===== src/rtl/sdram_avmm_arbiter.sv =====
// Two-master round-robin arbiter in front of a single Avalon-MM SDRAM controller port.
// An owner-tag FIFO steers in-order read data back to the master that issued each read.
module sdram_avmm_arbiter #(
    parameter int ADDR_W      = 24,
    parameter int DATA_W      = 16,
    parameter int MAX_PENDING = 4
) (
    input  logic                           clk_clk,
    input  logic                           reset_reset_n,
    input  logic [ADDR_W-1:0]              m0_address,
    input  logic                           m0_read,
    input  logic                           m0_write,
    input  logic [DATA_W-1:0]              m0_writedata,
    input  logic [DATA_W/8-1:0]            m0_byteenable,
    output logic                           m0_waitrequest,
    output logic [DATA_W-1:0]              m0_readdata,
    output logic                           m0_readdatavalid,
    input  logic [ADDR_W-1:0]              m1_address,
    input  logic                           m1_read,
    input  logic                           m1_write,
    input  logic [DATA_W-1:0]              m1_writedata,
    input  logic [DATA_W/8-1:0]            m1_byteenable,
    output logic                           m1_waitrequest,
    output logic [DATA_W-1:0]              m1_readdata,
    output logic                           m1_readdatavalid,
    output logic [ADDR_W-1:0]              s_address,
    output logic [DATA_W-1:0]              s_writedata,
    output logic [DATA_W/8-1:0]            s_byteenable,
    output logic                           s_read,
    output logic                           s_write,
    input  logic                           s_waitrequest,
    input  logic [DATA_W-1:0]              s_readdata,
    input  logic                           s_readdatavalid,
    output logic                           err_unexpected_rdv,
    output logic [1:0]                     dbg_grant,
    output logic [$clog2(MAX_PENDING):0]   dbg_count
);

    localparam int PTR_W = $clog2(MAX_PENDING);
    localparam int CNT_W = PTR_W + 1;
    localparam logic [CNT_W-1:0] FULL = CNT_W'(MAX_PENDING);

    typedef enum logic [1:0] {
        G_NONE = 2'd0,
        G_M0   = 2'd1,
        G_M1   = 2'd2
    } grant_t;

    grant_t                 grant_q, grant_d;
    logic                   last_q, last_d;
    logic [MAX_PENDING-1:0] tag_q, tag_d;
    logic [PTR_W-1:0]       wr_ptr_q, wr_ptr_d, rd_ptr_q, rd_ptr_d;
    logic [CNT_W-1:0]       count_q, count_d;
    logic                   err_q, err_d;

    logic req0, req1, sel_read, sel_write, stall, accept, push, pop, fifo_empty;

    // Handshake: a transfer happens in a cycle where the granted master's strobe
    // is presented on s_* and neither s_waitrequest nor the read-full stall holds it.
    always_comb begin
        sel_read     = 1'b0;
        sel_write    = 1'b0;
        s_address    = '0;
        s_writedata  = '0;
        s_byteenable = '0;
        unique case (grant_q)
            G_M0: begin
                sel_read     = m0_read;
                sel_write    = m0_write;
                s_address    = m0_address;
                s_writedata  = m0_writedata;
                s_byteenable = m0_byteenable;
            end
            G_M1: begin
                sel_read     = m1_read;
                sel_write    = m1_write;
                s_address    = m1_address;
                s_writedata  = m1_writedata;
                s_byteenable = m1_byteenable;
            end
            default: ;
        endcase
        // The raw read strobe drives the stall so the masked s_read cannot loop back.
        stall          = sel_read & (count_q == FULL);
        s_read         = sel_read & ~stall;
        s_write        = sel_write;
        accept         = (s_read | s_write) & ~s_waitrequest;
        m0_waitrequest = (grant_q == G_M0) ? (s_waitrequest | stall) : 1'b1;
        m1_waitrequest = (grant_q == G_M1) ? (s_waitrequest | stall) : 1'b1;
    end

    assign req0             = m0_read | m0_write;
    assign req1             = m1_read | m1_write;
    assign fifo_empty       = (count_q == '0);
    assign push             = accept & s_read;
    assign pop              = s_readdatavalid & ~fifo_empty;
    assign m0_readdata      = s_readdata;
    assign m1_readdata      = s_readdata;
    assign m0_readdatavalid = pop & ~tag_q[rd_ptr_q];
    assign m1_readdatavalid = pop & tag_q[rd_ptr_q];
    assign err_unexpected_rdv = err_q;
    assign dbg_grant        = grant_q;
    assign dbg_count        = count_q;

    always_comb begin
        grant_d  = grant_q;
        last_d   = last_q;
        tag_d    = tag_q;
        wr_ptr_d = wr_ptr_q;
        rd_ptr_d = rd_ptr_q;
        count_d  = count_q;
        err_d    = err_q | (s_readdatavalid & fifo_empty);
        unique case (grant_q)
            G_NONE: begin
                if (req0 && req1)  grant_d = last_q ? G_M0 : G_M1;
                else if (req0)     grant_d = G_M0;
                else if (req1)     grant_d = G_M1;
            end
            G_M0: begin
                if (accept) begin
                    last_d = 1'b0;
                    if (req1) grant_d = G_M1;
                end else if (!req0) begin
                    grant_d = req1 ? G_M1 : G_NONE;
                end
            end
            G_M1: begin
                if (accept) begin
                    last_d = 1'b1;
                    if (req0) grant_d = G_M0;
                end else if (!req1) begin
                    grant_d = req0 ? G_M0 : G_NONE;
                end
            end
            default: grant_d = G_NONE;
        endcase
        if (push) begin
            tag_d[wr_ptr_q] = (grant_q == G_M1);
            wr_ptr_d        = wr_ptr_q + PTR_W'(1);
        end
        if (pop) rd_ptr_d = rd_ptr_q + PTR_W'(1);
        if (push && !pop)      count_d = count_q + CNT_W'(1);
        else if (pop && !push) count_d = count_q - CNT_W'(1);
    end

    always_ff @(posedge clk_clk or negedge reset_reset_n) begin
        if (!reset_reset_n) begin
            grant_q  <= G_NONE;
            last_q   <= 1'b1;
            tag_q    <= '0;
            wr_ptr_q <= '0;
            rd_ptr_q <= '0;
            count_q  <= '0;
            err_q    <= 1'b0;
        end else begin
            grant_q  <= grant_d;
            last_q   <= last_d;
            tag_q    <= tag_d;
            wr_ptr_q <= wr_ptr_d;
            rd_ptr_q <= rd_ptr_d;
            count_q  <= count_d;
            err_q    <= err_d;
        end
    end

endmodule


===== config.mk =====
export PLATFORM = asap7
export DESIGN_NAME = sdram_avmm_arbiter
export DESIGN_NICKNAME = d
export VERILOG_FILES = /design/src/rtl/sdram_avmm_arbiter.sv
export SDC_FILE = /design/constraint.sdc
export NUM_CORES = 1
export LEC_CHECK = 0
export ABC_AREA = 1
export ABC_CLOCK_PERIOD_IN_PS = 283
export BUFFER_PORTS_ARGS = -buffer_cell BUFx4_ASAP7_75t_R
export CAP_MARGIN = 10
export CORE_MARGIN = 1
export CORE_UTILIZATION = 34
export CORNER = TC
export DETAILED_ROUTE_END_ITERATION = 6
export MAX_ROUTING_LAYER = M5
export PLACE_DENSITY = 0.9
export SETUP_SLACK_MARGIN = 30.0
export SLEW_MARGIN = 20
export SYNTH_ARGS = -nofsm -noshare
export SYNTH_HDL_FRONTEND = slang
export SYNTH_SLANG_ARGS = --single-unit

===== constraint.sdc =====
# times in ps, capacitances in fF
create_clock -name clk_clk -period 283 [get_ports clk_clk]
set_clock_uncertainty 15 [all_clocks]
set_input_delay 28.3 -clock clk_clk [delete_from_list [all_inputs] [get_ports clk_clk]]
set_output_delay 28.3 -clock clk_clk [all_outputs]
set_load 1 [all_outputs]

==> run metrics, run 1 <==
Pleak 47.7 nW; Period Utilization, post-route 1.04; Area Growth Syn to Fin 96.0%; worst slack, placed 12.3 ps; vias per cell 6.22; synthesized-area fraction occupied by adder cells 0; Syn Area/Cell 0.126 µm²; Max Buffers Root-to-Sink 2; GRT Overall Usage 0.135; Slew Limit Fails 0; IO Pins 194; number of fill cells around 320; total CTS buffers 3; ys flop type DFFASRHQNx1; main combinational cell family by area after synthesis compound AO/OA/AOI/OAI gates; Simple-Gate Fraction of Synth Area 0.156; element type at the critical path end output pin; diode count 0; Reg area 5.69 µm²; Die Area 107 µm²; CP startpoint kind flop; cell taking the most area after synthesis DFFASRHQNx1; Synth Warn # 1; number of global-route vias before repair 2609; compound-gate portion of the synthesized area 0.370; row count 30; first-pass GRT wire length roughly 1400 µm; outcome finished, violations left; failing checks negative setup slack; Worst R2R Path Depth 10; count of state elements after synthesis 15; Top cell by count, worst path BUFx6f; xor/xnor cell area share of the yosys netlist 0.0550; H-tree Lvls 1; Multi-input gate area 14.7 µm²; largest net degree at the start of global routing 16; vias around 2.6k; most common cell in the netlist AO22x1; Final nets 466; Routed WL per cell 2.15 µm; Min Hold Slack roughly 6.6 ps; Initial DRC Count 22; CP peak stage delay 64 ps; Root Buffer BUFx2; final hold violation count 0; Max-slew headroom 0.751; register area share after synthesis 0.241; Die Ht 10.3 µm; routability cong. roughly 0.59; fin crit period 293 ps; synth cell count leaders 42 x AO22x1, 40 x BUFx2, 15 x DFFASRHQNx1, 14 x INVx1, 12 x NAND2x1; synth unique cells 27; Tot Pwr 1.07 mW; Max Fclk 3410 MHz; global route overflow 0; Peak VDD IR between 0.005 and 0.006 V; RSZ-0062 raised after global routing yes; CTS sink count 15; drt drc 0; share of cells above drive strength 1 0.742; worst setup margin -10.2 ps; die width 10.3 µm; HP Class input port to asynchronous set/reset pin; Max FO, Critical Path 8; Setup violations, final 51; Max Cap Viol 0; CTS tree done; placed instance area 38.7 µm²; Synth area leaders DFFASRHQNx1 24%, AO22x1 23%, BUFx2 12%; Reg clk slew, reported paths 30 ps; initial core utilization 0.353; fin area 46.3 µm²; Detailed Place HPWL roughly 650 µm; Core ar. between 60 and 70 µm²; Synth Instances 188; TritonRoute pass-1 iters 2; IO buf count 145; async set-or-reset flop fraction in the synthesized netlist 1.00; critical path data arrival time 250 ps; Clk Latency, worst-skew pair 44 ps; Routed Antenna Nets 0; Pwr Density 23200 mW/mm²; final WL around 900 µm; Max stage delay cell, worst path DFFASRHQNx1; worst slew pin tran between 70 and 80 ps; Mapped Area ~24 µm²; Synth top area share 0.241; Crit path required time 240 ps; critical path class flop to output pin; worst-path cell chain BUFx6f -> INVx6 -> NAND2x2 -> INVx4 -> BUFx6f -> AO22x2 -> BUFx6f
-- path summary, 6_finish.rpt --
| kind | start | endpoint | slack, ps |
|---|---|---|---|
| worst max-delay path | dbg_grant[1] | s_writedata[14] | -10 |
| worst min-delay path | reset_reset_n | tag_q[2] | 7 |
| min in group clk_clk | s_readdatavalid | err_unexpected_rdv | 11 |
| worst max register to register | dbg_grant[1] | dbg_count[2] | -10 |
| worst min register to register | err_unexpected_rdv | err_unexpected_rdv | 52 |
| max in group asynchronous | reset_reset_n | last_q | 204 |
-- layer usage --
layer	global-route usage	wire [µm]	up-vias
M1	-	-	946
M2	0.195	289	1300
M3	0.204	408	198
M4	0.0554	102	148
M5	0.0561	98	0
M6	-	0	0
M7	-	0	-
-- final cells by class --
class / count / share of cell area
Clock buffer: 4 / 0.00914
Sequential cell: 15 / 0.123
Multi-Input combinational cell: 114 / 0.318
Tap cell: 60 / 0.0378
Tie cell: 15 / 0.0142
Timing Repair Buffer: 193 / 0.478
Inverter: 16 / 0.0205
-- report_power, final --
part / leakage [nW] / internal [mW] / switching (mW) / total, mW
clock: 0.512 / 0.0257 / 0.0214 / 0.0471
combinational: 44.5 / 0.548 / 0.338 / 0.886
sequential: 2.68 / 0.110 / 0.0295 / 0.140
total: 47.7 / 0.684 / 0.389 / 1.07
-- worst max-delay path: cells and delay by family, from the launching register on --
kind,cells,cell delay [ps]
flops,1,64
buf+inv,5,93
compound gates,1,29
simple gates,1,14
-- what timing repair did --
| item | 4_1_cts | 5_1_grt |
|---|---|---|
| pin swaps | 53 | 31 |
| gates resized for setup | 176 | 3 |
| cloned | 11 | 0 |
| setup buffers | 18 | 5 |
| hold endpoints to repair | 16 | 0 |
| hold buffers | 3 | 0 |
| endpoints found under the setup margin | 59 | 61 |
-- sequential cells by signal, indices dropped and copies added (netlist names) --
| name | count |
|---|---|
| tag_q | 4 |
| dbg_count | 3 |
| dbg_grant | 2 |
| rd_ptr_q | 2 |
| wr_ptr_q | 2 |
| err_unexpected_rdv | 1 |
| last_q | 1 |
-- cells by family after synthesis --
kind of cell	count (synthesis)
AO/OA/AOI/OAI	72
XOR/XNOR	8
buffers and inverters	58
flip-flops	15
other	1
AND/OR/NAND/NOR	34
-- per-stage QoR --
step                      TNS (ps)  cells   util
after floorplan              -1.90    202      -
after global placement           0    376  0.578
after detailed placement         0    376  0.578
after CTS                     -184    412  0.684
after global routing          -835    417  0.691
final                         -356    417  0.691
-- cell usage in the layout, fill, tap and decap left out, types with 3 or more instances in the layout --
cell type,instances
AO21x1,11
NOR2x1,8
NAND2x1,11
AOI21x1,4
OA21x2,3
NAND2x2,4
TIEHIx1,15
BUFx6f,57
INVx1,12
AO22x2,42
BUFx2,6
BUFx4f,12
BUFx4,97
DFFASRHQNx1,15
OAI21x1,10
NAND3x2,3
XOR2x2,6
BUFx3,23
(Power assumes the default switching activity.)
==> inputs of run 2 (changes only) <==
PLACE_DENSITY = default   (was 0.9)
PLACE_DENSITY_LB_ADDON = 0.1   (was default)
==> run 2 against run 1 <==
The flow still finishes with violations (negative setup slack); clock-buffer cell count unchanged; critical path depth unchanged; hold slack better by 2.4 ps; via count down 1.1%; utilization up 1.3 points; critical endpoint is now m0_readdatavalid.
==> run metrics, run 2 (same netlist as run 1, synthesis figures left out) <==
RSZ-0062 raised after global routing yes (unchanged); Biggest register tag_q (unchanged); first-pass GRT wire length 1330 µm (was 1400 µm); drt drc 0 (unchanged); Clk Latency, worst-skew pair 44 ps (about the same); routed length on M3 403 µm (was 408 µm); vias per cell 6.10 (was 6.22); Reg clk slew, reported paths 28 ps (was 30 ps); Detailed Place HPWL 693 µm (was 652 µm); vias 2563 (was 2592); Clock power frac 0.032 (was 0.044); Sw Share 0.362 (about the same); TritonRoute pass-1 iters 4 (was 2); Die Area 107 µm² (unchanged); final WL 921 µm (was 898 µm); final hold violation count 0 (unchanged); Slew Limit Fails 0 (unchanged); Max-slew headroom 0.762 (was 0.751); Max FO, Critical Path 3 (was 8); GRT Overall Usage 0.131 (was 0.135); routability cong. 0.612 (was 0.593); CP Launch Point dbg_count[0] (was dbg_grant[1]); Final nets 469 (was 466); largest net degree at the start of global routing 16 (unchanged); worst slew pin tran 76.2 ps (was 79.6 ps); Pwr Density 23200 mW/mm² (about the same); Reg-to-Reg Start dbg_count[1] (was dbg_grant[1]); total CTS buffers 3 (unchanged); row count 30 (unchanged); NetSw 0.395 mW (was 0.389 mW); Routed Antenna Nets 0 (unchanged); Peak VDD IR 0.00470 V (was 0.00550 V); Die Ht 10.3 µm (unchanged); global route overflow 0 (unchanged); CTS tree done (unchanged); Max Buffers Root-to-Sink 2 (unchanged); M2 WL 298 µm (was 289 µm); number of global-route vias before repair 2477 (was 2609); fin crit period 292 ps (was 293 ps); Area Growth Syn to Fin 99.6% (was 96.0%); commonest non-fill, non-tap cell in the layout BUFx4 (unchanged); Max Fclk 3430 MHz (was 3410 MHz); Root Buffer BUFx2 (unchanged); commonest non-fill, non-tap cells in the layout 97 x BUFx4, 67 x BUFx6f, 42 x AO22x2 (was 97 x BUFx4, 57 x BUFx6f, 42 x AO22x2); initial core utilization 0.353 (unchanged); Setup violations, final 47 (was 51); Sequential Power Share 0.130 (about the same); CTS sink count 15 (unchanged); Initial DRC Count 10 (was 22); HP Class input port to asynchronous set/reset pin (unchanged); Max Cap Viol 0 (unchanged); share of cells above drive strength 1 0.753 (was 0.742); IO Pins 194 (unchanged); worst slack, placed 0.678 ps (was 12.3 ps); Pleak 49.4 nW (was 47.7 nW); Int Pwr 0.696 mW (was 0.684 mW); Tot Pwr 1.09 mW (was 1.07 mW); Largest register FFs 4 (unchanged); IO buf count 145 (unchanged); Core ar. 66.9 µm² (unchanged); Period Utilization, post-route 1.03 (was 1.04); critical path data arrival time 248 ps (was 250 ps); Crit path required time 240 ps (about the same); critical path class flop to output pin (unchanged); failing checks negative setup slack (unchanged); M4 WL 101 µm (was 102 µm); Routed WL per cell 2.19 µm (was 2.15 µm); diode count 0 (unchanged); CP startpoint kind flop (unchanged); element type at the critical path end output pin (unchanged); worst setup margin -8.68 ps (was -10.2 ps); H-tree Lvls 1 (unchanged); outcome finished, violations left (unchanged); die width 10.3 µm (unchanged); Combinational Power Share 0.838 (was 0.826)
run 2: cell type report:
type | instances | area [µm²]
clock buffers | 4 | 0.292
fillers | 371 | 19.8
inverters | 16 | 0.933
multi-input cells | 114 | 14.9
flip-flops and latches | 15 | 5.69
well taps | 60 | 1.75
tie cells | 15 | 0.656
repair buffers | 195 | 22.9
repair inverters | 1 | 0.0729
run 2: through the flow:
| step | hold slack, ps | std cells | utilization | instance area, µm² | TNS, ps |
|---|---|---|---|---|---|
| final | 8.93 | 420 | 0.704 | 47.1 | -195 |
| after global routing | 9.46 | 420 | 0.704 | 47.1 | -744 |
| after CTS | 9.76 | 409 | 0.663 | 44.4 | -306 |
| after detailed placement | 21.3 | 373 | 0.574 | 38.4 | 0 |
| after global placement | 21.2 | 373 | 0.574 | 38.4 | 0 |
| after floorplan | -13.4 | 202 | - | 24.2 | -1.90 |
run 2: layer usage:
| metal | part of all wire | track usage |
|---|---|---|
| M2 | 0.32 | 0.192 |
| M3 | 0.44 | 0.187 |
| M4 | 0.11 | 0.0494 |
| M5 | 0.13 | 0.0697 |
| M6 | 0 | - |
| M7 | 0 | - |
run 2: power groups by stage:
stage          Sequential (mW)  Combinational, mW  Clock (mW)
6_report                 0.142              0.915      0.0346
5_1_grt                  0.145              0.949      0.0376
4_1_cts                  0.141              0.805      0.0356
3_5_place_dp             0.142              0.599           0
3_3_place_gp             0.141              0.598           0
2_1_floorplan            0.140              0.361           0
run 2: repair_timing:
action | CTS | global route
setup buffers | 21 | 5
hold buffers | 3 | 0
gates resized for setup | 118 | 76
gates cloned | 8 | 6
pin swaps | 17 | 39
hold endpoints to repair | 16 | 0
endpoints found under the setup margin | 59 | 61
run 2: critical path, stage by stage, from the launching register on:
cell and delay (ps):
DFFASRHQNx1 72, NAND2x2 22, BUFx3 21, BUFx6f 15
OAI21x1 13, INVx1 16, AND3x1 28, BUFx4f 18
run 2: path summary, 6_finish.rpt:
kind	to	slack, ps	depth (start not counted)
max	m0_readdatavalid	-9	7
min	wr_ptr_q[0]	9	3
max reg2reg	dbg_count[1]	-1	10
min reg2reg	err_unexpected_rdv	51	2
max in group asynchronous	last_q	200	3
min in group clk_clk	err_unexpected_rdv	13	3
